### src/rtl/tis_any_reader.sv
// tis_any_reader: multi-channel read port for a TIS node.
// Serves one read per accepted request from a specific channel, from ANY
// channel (fixed priority or round-robin), from the LAST channel won by ANY,
// or resolves it to NIL (returns 0 without touching any channel).
//
// state | meaning
// ------+----------------------------------------------------------
// IDLE  | ready for a request (req_ready = 1)
// WAIT  | request latched, waiting for the target/any channel valid
// RESP  | rsp_valid pulse, result on rsp_data/rsp_chan
module tis_any_reader #(
    parameter int CHANNELS = 4,
    parameter int DATA_W   = 11,
    parameter int RR_MODE  = 0,
    localparam int CW      = (CHANNELS > 2) ? $clog2(CHANNELS) : 1
) (
    input  logic                       clk,
    input  logic                       rst_n,
    input  logic                       req_valid,
    output logic                       req_ready,
    input  logic [1:0]                 req_mode,
    input  logic [CW-1:0]              req_chan,
    input  logic [CHANNELS-1:0]        in_valid,
    input  logic [CHANNELS*DATA_W-1:0] in_data,
    output logic [CHANNELS-1:0]        in_ready,
    output logic                       rsp_valid,
    output logic [DATA_W-1:0]          rsp_data,
    output logic [CW-1:0]              rsp_chan,
    output logic                       last_valid,
    output logic [CW-1:0]              last_chan
);

    typedef enum logic [1:0] {
        ST_IDLE,
        ST_WAIT,
        ST_RESP
    } state_t;

    localparam logic [1:0] M_SPEC = 2'd0;
    localparam logic [1:0] M_ANY  = 2'd1;
    localparam logic [1:0] M_LAST = 2'd2;
    localparam logic [1:0] M_NIL  = 2'd3;

    state_t            state_q;
    state_t            state_d;
    logic              accept;
    logic              req_nil;
    logic              any_q;
    logic [CW-1:0]     chan_q;
    logic [CW-1:0]     rr_ptr;
    logic              any_hit;
    logic [CW-1:0]     any_idx;
    logic [CW:0]       scan_idx;
    logic [CW-1:0]     sel_idx;
    logic              sel_hit;
    logic              xfer;
    logic [DATA_W-1:0] chan_data [CHANNELS];

    for (genvar k = 0; k < CHANNELS; k++) begin : g_unpack
        assign chan_data[k] = in_data[k*DATA_W +: DATA_W];
    end

    assign accept  = req_valid && (state_q == ST_IDLE);
    assign req_nil = (req_mode == M_NIL)
                  || ((req_mode == M_SPEC) && (32'(req_chan) >= 32'(CHANNELS)))
                  || ((req_mode == M_LAST) && !last_valid);

    // ANY grant: scan channels starting at rr_ptr (round-robin) or 0 (fixed),
    // wrapping modulo CHANNELS; first valid channel wins.
    always_comb begin
        any_hit  = 1'b0;
        any_idx  = '0;
        scan_idx = '0;
        for (int k = 0; k < CHANNELS; k++) begin
            scan_idx = (RR_MODE != 0) ? ({1'b0, rr_ptr} + (CW+1)'(k)) : (CW+1)'(k);
            if (scan_idx >= (CW+1)'(CHANNELS)) begin
                scan_idx = scan_idx - (CW+1)'(CHANNELS);
            end
            if (!any_hit && in_valid[scan_idx[CW-1:0]]) begin
                any_hit = 1'b1;
                any_idx = scan_idx[CW-1:0];
            end
        end
    end

    // Specific and LAST reads share the latched channel; ANY uses the live grant.
    assign sel_idx = any_q ? any_idx : chan_q;
    assign sel_hit = any_q ? any_hit : in_valid[chan_q];
    assign xfer    = (state_q == ST_WAIT) && sel_hit;

    // One-hot consume strobe, only while waiting and only on the selected channel.
    always_comb begin
        in_ready = '0;
        if (xfer) begin
            in_ready[sel_idx] = 1'b1;
        end
    end

    // State register.
    always_ff @(posedge clk) begin
        if (!rst_n) begin
            state_q <= ST_IDLE;
        end else begin
            state_q <= state_d;
        end
    end

    // Next-state and handshake outputs.
    always_comb begin
        state_d   = state_q;
        req_ready = 1'b0;
        rsp_valid = 1'b0;
        case (state_q)
            ST_IDLE: begin
                req_ready = 1'b1;
                if (accept) begin
                    state_d = req_nil ? ST_RESP : ST_WAIT;
                end
            end
            ST_WAIT: begin
                if (xfer) begin
                    state_d = ST_RESP;
                end
            end
            ST_RESP: begin
                rsp_valid = 1'b1;
                state_d   = ST_IDLE;
            end
            default: state_d = ST_IDLE;
        endcase
    end

    // Request latch, result registers and ANY bookkeeping (LAST, rr_ptr).
    always_ff @(posedge clk) begin
        if (!rst_n) begin
            any_q      <= 1'b0;
            chan_q     <= '0;
            rsp_data   <= '0;
            rsp_chan   <= '0;
            last_valid <= 1'b0;
            last_chan  <= '0;
            rr_ptr     <= '0;
        end else begin
            if (accept) begin
                any_q  <= (req_mode == M_ANY);
                chan_q <= (req_mode == M_LAST) ? last_chan : req_chan;
                if (req_nil) begin
                    rsp_data <= '0;
                    rsp_chan <= '0;
                end
            end
            if (xfer) begin
                rsp_data <= chan_data[sel_idx];
                rsp_chan <= sel_idx;
                if (any_q) begin
                    last_valid <= 1'b1;
                    last_chan  <= any_idx;
                    rr_ptr     <= (any_idx == CW'(CHANNELS - 1)) ? '0 : any_idx + CW'(1);
                end
            end
        end
    end

endmodule

### config.mk
export PLATFORM = ihp-sg13g2
export DESIGN_NAME = tis_any_reader
export DESIGN_NICKNAME = d
export VERILOG_FILES = /design/src/rtl/tis_any_reader.sv
export SDC_FILE = /design/constraint.sdc
export NUM_CORES = 1
export LEC_CHECK = 0
export BUFFER_PORTS_ARGS = -buffer_cell sg13g2_buf_2
export CORE_MARGIN = 20
export CORE_UTILIZATION = 35
export CTS_CLUSTER_DIAMETER = 50
export CTS_CLUSTER_SIZE = 6
export DETAILED_ROUTE_END_ITERATION = 16
export HOLD_SLACK_MARGIN = 0.15
export MAX_ROUTING_LAYER = Metal4
export PLACE_DENSITY_LB_ADDON = 0.1
export SYNTH_ARGS = -nofsm -noshare
export SYNTH_HDL_FRONTEND = slang
export SYNTH_SLANG_ARGS = --single-unit
### constraint.sdc
create_clock -name clk -period 1.8 [get_ports clk]
set_input_delay 0.09 -clock clk [delete_from_list [all_inputs] [get_ports clk]]
set_output_delay 0.09 -clock clk [all_outputs]
set_load 0.005 [all_outputs]
==> results of run 1 <==
[power groups by stage]
stage	Combinational (mW)	Sequential (mW)	Clock, mW
after floorplan	0.131	0.670	0
after global placement	0.207	0.672	0
after detailed placement	0.210	0.673	0
after CTS	0.217	0.664	0.227
after global routing	0.234	0.665	0.243
final	0.215	0.664	0.213
[kinds of logic (layout without fill, tap and decap cells)]
kind of cell    Yosys count  after routing  share of synthesized area
buf+inv                  12            101                     0.0364
other cells               1             21                    0.00304
mux                      13             13                      0.199
simple gates             57             57                      0.209
flops                    21             21                      0.431
compound gates           27             27                      0.122
[worst max-delay path, cell delays in order, from the launching register on]
cell      delay (ns)
dfrbpq_1        0.23
mux4_1          0.24
or2_1           0.14
a221oi_1        0.40
buf_1           0.24
and2_1          0.12
a21o_1          0.06
[routing by layer]
metal / up-vias / global-route usage / wire length (um)
Metal5: - / - / 0
Metal1: 689 / - / -
Metal2: 553 / 0.150 / 3490
Metal4: 0 / 0 / 105
Metal3: 22 / 0.0855 / 2590
[cells in the final DEF (no fill, tap or decap)]
master / Yosys / routed
buf_2: 2 / 76
dfrbpq_1: 21 / 21
tiehi: 1 / 21
and2_1: 14 / 14
mux4_1: 12 / 12
nor2_1: 12 / 12
a21o_1: 11 / 11
o21ai_1: 9 / 9
inv_1: 6 / 9
nand2_1: 8 / 8
nor2b_1: 5 / 5
nand2b_1: 5 / 5
a21oi_1: 5 / 5
nor3_1: 5 / 5
buf_4: 1 / 5
dlygate4sd3_1: 0 / 5
buf_1: 3 / 5
nand3_1: 3 / 3
or2_1: 2 / 2
nand2_2: 1 / 1
nor4_2: 1 / 1
a221oi_1: 1 / 1
a22oi_1: 1 / 1
nand3b_1: 1 / 1
mux2_1: 1 / 1
buf_8: 0 / 1
[flip-flops by register name (all words and copies together), names as in the netlist]
signal / count
chan_q: 2
last_valid: 1
any_q: 1
state_q: 2
rsp_chan: 2
last_chan: 2
rsp_data: 11
[layout make-up]
class,count,area (sq um),area share
clock inverter,3,16.3,0.00480
inverter,6,32.7,0.00961
multi-input combinational,97,1270,0.372
tie,21,152,0.0448
sequential,21,1030,0.303
timing repair buffer,87,831,0.244
clock buffer,5,72.6,0.0213
[through the flow]
stage	setup slack, ns	total power, mW	util	instance area (sq um)	hold WS (ns)
after floorplan	0.616	0.802	-	2530	0.175
after global placement	0.363	0.879	0.496	3230	0.278
after detailed placement	0.253	0.883	0.496	3230	0.286
after CTS	0.221	1.11	0.522	3400	0.167
after global routing	0.122	1.14	0.522	3400	0.180
final	0.259	1.09	0.522	3400	0.175
[how the worst max path moves through the flow]
stage / endpoint / startpoint / cells after the start
floorplan: rsp_data[10] / chan_q[0] / 6
global placement: rsp_data[4] / chan_q[0] / 6
detailed placement: rsp_data[6] / chan_q[0] / 6
CTS: rsp_data[6] / chan_q[0] / 6
global route: rsp_data[5] / chan_q[0] / 6
finish: rsp_data[6] / chan_q[0] / 6
==> flow_summary.ini, run 1 <==
[power]
power.switching_uw = 200
ir_drop_mv = 7.33
p_int_uw = 892
power_frac_clock = 0.195
netSwitchingFraction = 0.183
seq_power_share = 0.608
comb_power_share = 0.197
leakage_nw = 214
powerDensity_nw_per_um2 = 321

[logic_synthesis]
netlist.area_leader.share = 0.431
synth_top_area_cell = dfrbpq_1
ys.flop_type = dfrbpq_1
ys_seq_elements = 21
syn_area_per_cell_sq_um = 18.2
syn_inst = 131
synth_common_cells = 21 x dfrbpq_1, 14 x and2_1, 12 x mux4_1, 12 x nor2_1, 11 x a21o_1
synth_cell_type_count = 24
yosysMostFrequentCell = dfrbpq_1
synth.area.top_cells = dfrbpq_1 43%, mux4_1 19%, a21o_1 5.8%, and2_1 5.3%, nor2_1 3.6%
syn_area_sq_um = 2390
seq_area_frac_synth = 0.431
ys_warn_count = 1

[floorplanning]
io_pins = 77
dieWidth_um = 123
rows = 21
fp.dieArea_sq_um = 15000
nWellTaps = 0
core_area_sq_um = 6520
die_h_um = 123
start_util = 0.367

[routing]
drt-total-wl_mm = 6.18
drt_iter0_markers = 39
num_vias = 1264
viasPerCell = 5.27
drc_errors = 0
dr.pass1.iters = 4
ant_nets = 0
wl_per_cell_um = 25.8

[sta]
worst_slew_pin_slew_ns = 0.443
min_period_over_period = 0.856
fanout_violations = 0
drv_slew = 0
relSlewSlack = 0.823
max_clock_freq_mhz = 649
period_minus_slack_ns = 1.54
setup_viol = 0
fin_tns_setup_ns = 0
hold_viol_final = 0
fin_skew_ns = 0.00721
rsz0062_at_grt = false

[hold_path]
hold_path_class = primary input to flop
whs_endpoint = state_q[1]
holdPathStages = 4
holdCritStartpoint = req_valid

[clocking]
holdBufCountCts = 5
clk_root_buffer_cell = buf_4
clk_latency_ns = 0.19
postCtsSetupBuffers = 0
htree_num_levels = 2
cts_buffer_depth = 2
cts_inserted_buffers = 5
cts.sinks = 21
cts_resized = 0
path_clk_slew_ns = 0.05
tritoncts = done

[placement]
globalplace.congestion = 0.714
dpl.hpwl_mm = 5.35
io_buffers = 76
dp_cells = 227

[final_layout]
final_cells = 240
fill_cells = 380
n_antenna_cell = 0
nNetsFinal = 294
area_growth_pct = 42.3
drive_above_1_share = 0.350

[critical_path]
r2r_cells = 6
cp-end-kind = flop
r2r_end = rsp_data[6]
setup.worst_path.start_class = flop
reg2reg_slack_ns = 0.26
critPathMaxFanout = 7
reg2reg_from = chan_q[0]
critPathKind = flop to flop
crit_required_ns = 1.87
worst_ep_arrival_time_ns = 1.61

[global_routing]
grt_pass1_vias = 1378
overflow = 0
grt_max_degree = 9
grtUsageTotal = 0.0791
antenna_found_initial = 0
grt_pass1_wl_mm = 9.35

[status]
outcome = finished clean

[run]
cap_violations = 0
No activity file was read; power rests on OpenSTA's default activity.
==> run 2, diff against run 1 <==
- CORE_UTILIZATION: 35 -> 29
==> run 2 against run 1 <==
  * Critical path depth unchanged
  * Power is 0.38% higher
  * Worst setup slack better by 0.17 ns
  * Cell count grew 0.42%
  * Flip-flop and latch count stayed put
==> flow_summary.ini, run 2 (synthesized netlist as in run 1, its figures left out) <==
[power]
leakage_nw = 289
ir_drop_mv = 3.59
powerDensity_nw_per_um2 = 324
totalPowerFinal_mw = 1.10

[status]
outcome = finished clean

[placement]
dpl.hpwl_mm = 5.22
detailed_place.area_sq_um = 3240
io_buffers = 76
globalplace.congestion = 0.712

[final_layout]
largest_register = rsp_data
final_area_sq_um = 3390
n_antenna_cell = 0
drive_above_1_share = 0.349
layout_common_cells = 76 x buf_2, 21 x dfrbpq_1, 21 x tiehi, 14 x and2_1
largest_reg_flops = 11
fin_util = 0.432
nNetsFinal = 295
layout_commonest_cell = buf_2
area_growth_pct = 41.8

[clocking]
postCtsSetupBuffers = 0
cts_resized = 0
path_clk_slew_ns = 0.05
cts_inserted_buffers = 5
tritoncts = done
htree_num_levels = 2
cts.sinks = 21
clk_root_buffer_cell = buf_4
cts_buffer_depth = 2
clk_latency_ns = 0.20

[routing]
route.metal4.wl_um = 77
drc_errors = 0
wl_per_cell_um = 25.6
num_vias = 1225
dr.pass1.iters = 4
ant_nets = 0
viasPerCell = 5.08
dr_wl_metal3_mm = 2.88
drt-total-wl_mm = 6.17
metal2_length_mm = 3.21
drt_iter0_markers = 62

[critical_path]
setup.worst_path.start_class = flop
cp-end-kind = flop
critPathKind = flop to flop
worst_ep_arrival_time_ns = 1.45
critPathMaxFanout = 8
crit_required_ns = 1.88

[floorplanning]
core_area_sq_um = 7850
nWellTaps = 0
fp.dieArea_sq_um = 17100
start_util = 0.305
dieWidth_um = 131
rows = 23
io_pins = 77
die_h_um = 131

[sta]
fanout_violations = 0
max_clock_freq_mhz = 729
hold_viol_final = 0
worst_slew_pin_slew_ns = 0.431
relSlewSlack = 0.828
fin_tns_setup_ns = 0
rsz0062_at_grt = false
fin_skew_ns = 0.00791
min_period_over_period = 0.763
drv_slew = 0
period_minus_slack_ns = 1.37
setup_viol = 0

[run]
cap_violations = 0

[global_routing]
overflow = 0
grt_max_degree = 9
grtUsageTotal = 0.0700
grt_pass1_vias = 1359
antenna_found_initial = 0
grt_pass1_wl_mm = 9.31

[hold_path]
hold_path_class = primary input to flop
-- run 2: cell count changes in the layout (fill, tap and decap cells not counted) --
cell	delta
buf_1	+2
buf_4	+1
buf_8	-1
dlygate4sd3_1	-1
-- run 2: worst max-delay path, cell delays in order (launching register included) --
cell	delay, ns
dfrbpq_1	0.23
mux4_1	0.25
or2_1	0.14
a221oi_1	0.22
buf_1	0.21
and2_1	0.13
a21o_1	0.06
-- run 2: per-stage QoR --
stage          std cells  worst slack (ns)  hold slack (ns)
3_5_place_dp         229             0.425            0.282
2_1_floorplan        151             0.616            0.175
3_3_place_gp         229             0.382            0.275
5_1_grt              241             0.271            0.153
6_report             241             0.427            0.161
4_1_cts              241             0.396            0.155
-- run 2: path summary, 6_finish.rpt --
kind | startpoint | endpoint | cells after the start | slack (ns)
setup / recovery | chan_q[0] | rsp_data[4] | 6 | 0.43
setup reg to reg | chan_q[0] | rsp_data[4] | 6 | 0.43
hold reg to reg | rsp_chan[1] | rsp_chan[1] | 2 | 0.29
hold / removal | req_chan[1] | chan_q[1] | 5 | 0.16
-- run 2: per-layer routing --
metal   track usage  part of all wire  vias up
Metal1            -                 -      691
Metal2        0.123              0.52      524
Metal3       0.0825              0.47       10
Metal4            0             0.012        0
Metal5            -                 0        -
-- run 2: what timing repair did --
item / 4_1_cts / 5_1_grt
endpoints found under the hold margin: 7 / 0
hold buffers: 4 / 0
setup endpoints to repair: 0 / 0
-- run 2: power by group --
part | switching [mW] | internal (mW)
Combinational | 0.0849 | 0.127
Sequential | 0.00927 | 0.655
Clock | 0.112 | 0.107
Total | 0.206 | 0.890
-- run 2: area by class of cell --
class / count / area [sq um]
clock inverter: 3 / 16.3
inverter: 6 / 32.7
sequential: 21 / 1030
clock buffer: 5 / 72.6
multi-input combinational: 97 / 1270
timing repair buffer: 88 / 820
tie: 21 / 152
fill: 529 / 4460
==> run 3, diff against run 2 <==
- clock period: 1.8 -> 1.3 ns (I/O delays scaled with it)
==> run 3 against run 2 <==
  * Die area did not move
  * Register-to-register slack got worse by 0.33 ns
  * Routed wire length grew 2.4%
==> flow_summary.ini, run 3 (synthesized netlist as in run 1, its figures left out) <==
[clocking]
htree_num_levels = 2
cts.sinks = 21
cts_buffer_depth = 2
cts_inserted_buffers = 5
path_clk_slew_ns = 0.05
clk_root_buffer_cell = buf_4
clk_latency_ns = 0.19
tritoncts = done

[sta]
worst_slew_pin_slew_ns = 0.195
max_clock_freq_mhz = 831
timing.hold.ws_ns = 0.173
min_period_over_period = 0.925
period_minus_slack_ns = 1.20
fin_skew_ns = 0.00405
setup_viol = 0
drv_slew = 0
fin_tns_setup_ns = 0
fanout_violations = 0
rsz0062_at_grt = true
hold_viol_final = 0
relSlewSlack = 0.922

[final_layout]
multiInputGateArea_sq_um = 1270
nNetsFinal = 309
final_area_sq_um = 3520
largest_register = rsp_data
layout_common_cells = 81 x buf_2, 21 x tiehi, 20 x dfrbpq_1, 14 x and2_1, 14 x buf_1
largest_reg_flops = 11
fill_cells = 499
ff_latch_area_sq_um = 1030
n_antenna_cell = 0
area_growth_pct = 47.5
layout_commonest_cell = buf_2
drive_above_1_share = 0.357
fin_util = 0.449

[critical_path]
crit_required_ns = 1.24
worst_ep_arrival_time_ns = 1.14
path_cells = mux4_1, or2_1, buf_1, nand2_2, nand2b_1, nor2_1, buf_2
critPathSlowestCell = dfrbpq_2
cp-end-kind = primary output
setup.worst_path.start_class = flop
slowest_delay_ns = 0.20
critPathKind = flop to primary output
critPathMaxFanout = 5

[routing]
viasPerCell = 5.01
drc_errors = 0
drt-total-wl_mm = 6.32
dr_wl_metal3_mm = 2.86
wl_per_cell_um = 24.8
dr.pass1.iters = 4
drt_iter0_markers = 52
top_layer = Metal4
num_vias = 1278
metal2_length_mm = 3.38
route.metal4.wl_um = 74
ant_nets = 0

[power]
totalPowerFinal_mw = 1.54
ir_drop_mv = 4.81
powerDensity_nw_per_um2 = 437
leakage_nw = 287

[floorplanning]
rows = 23
io_pins = 77
core_area_sq_um = 7850
nWellTaps = 0
fp.dieArea_sq_um = 17100
die_h_um = 131
dieWidth_um = 131
start_util = 0.305

[placement]
io_buffers = 76
detailed_place.area_sq_um = 3300
dpl.hpwl_mm = 5.32
globalplace.congestion = 0.713

[global_routing]
grt_pass1_wl_mm = 9.78
grtUsageTotal = 0.0729
grt_max_degree = 9
overflow = 0
grt_pass1_vias = 1488
antenna_found_initial = 0

[run]
cap_violations = 0

[status]
outcome = finished clean

[hold_path]
hold_path_class = primary input to flop
[run 3: changes by cell type in the layout (fill, tap and decap cells not counted), sizes merged]
cell,before,now
buf,89,101
dlygate4sd3,4,6
[run 3: cell type report]
cell class,instances,share of cell area
timing repair buffer,102,0.269
sequential,21,0.292
clock buffer,5,0.0206
clock inverter,3,0.00463
inverter,6,0.00927
tie,21,0.0433
multi-input combinational,97,0.360
[run 3: metal layers]
layer | vias up | global-route usage
Metal5 | - | -
Metal2 | 548 | 0.125
Metal1 | 717 | -
Metal4 | 0 | 0.000823
Metal3 | 13 | 0.0880
[run 3: final timing paths]
check	slack, ns	startpoint	to	cells after the start
setup reg to reg	0.1	chan_q[0]	rsp_data[5]	6
setup / recovery	0.1	chan_q[0]	in_ready[2]	7
hold / removal	0.17	in_valid[1]	last_chan[1]	4
hold reg to reg	0.29	rsp_chan[1]	rsp_chan[1]	2
[run 3: timing repair]
action / in CTS / in global routing
setup buffers: 1 / 3
setup endpoints to repair: 2 / 16
hold endpoints to repair: 7 / 0
hold buffers: 6 / 0
gates resized for setup: 1 / 5
pin swaps: 0 / 8
[run 3: worst max-delay path: cells and delay by family, from the launching register on]
kind	cells	cell delay, ns
and+or+nand+nor	4	0.37
DFF	1	0.20
muxes	1	0.19
buffers and inverters	2	0.19
[run 3: per-stage QoR]
stage | worst slack, ns | std cells
6_report | 0.0970 | 255
5_1_grt | -0.0454 | 255
4_1_cts | 0.0117 | 252
3_5_place_dp | 0.0301 | 238
3_3_place_gp | 0.0998 | 238
2_1_floorplan | 0.116 | 151
[run 3: power by group]
group	switching [mW]	total [mW]	internal (mW)
registers	0.0122	0.920	0.908
clock network	0.157	0.307	0.149
logic	0.124	0.315	0.190
total	0.294	1.54	1.25
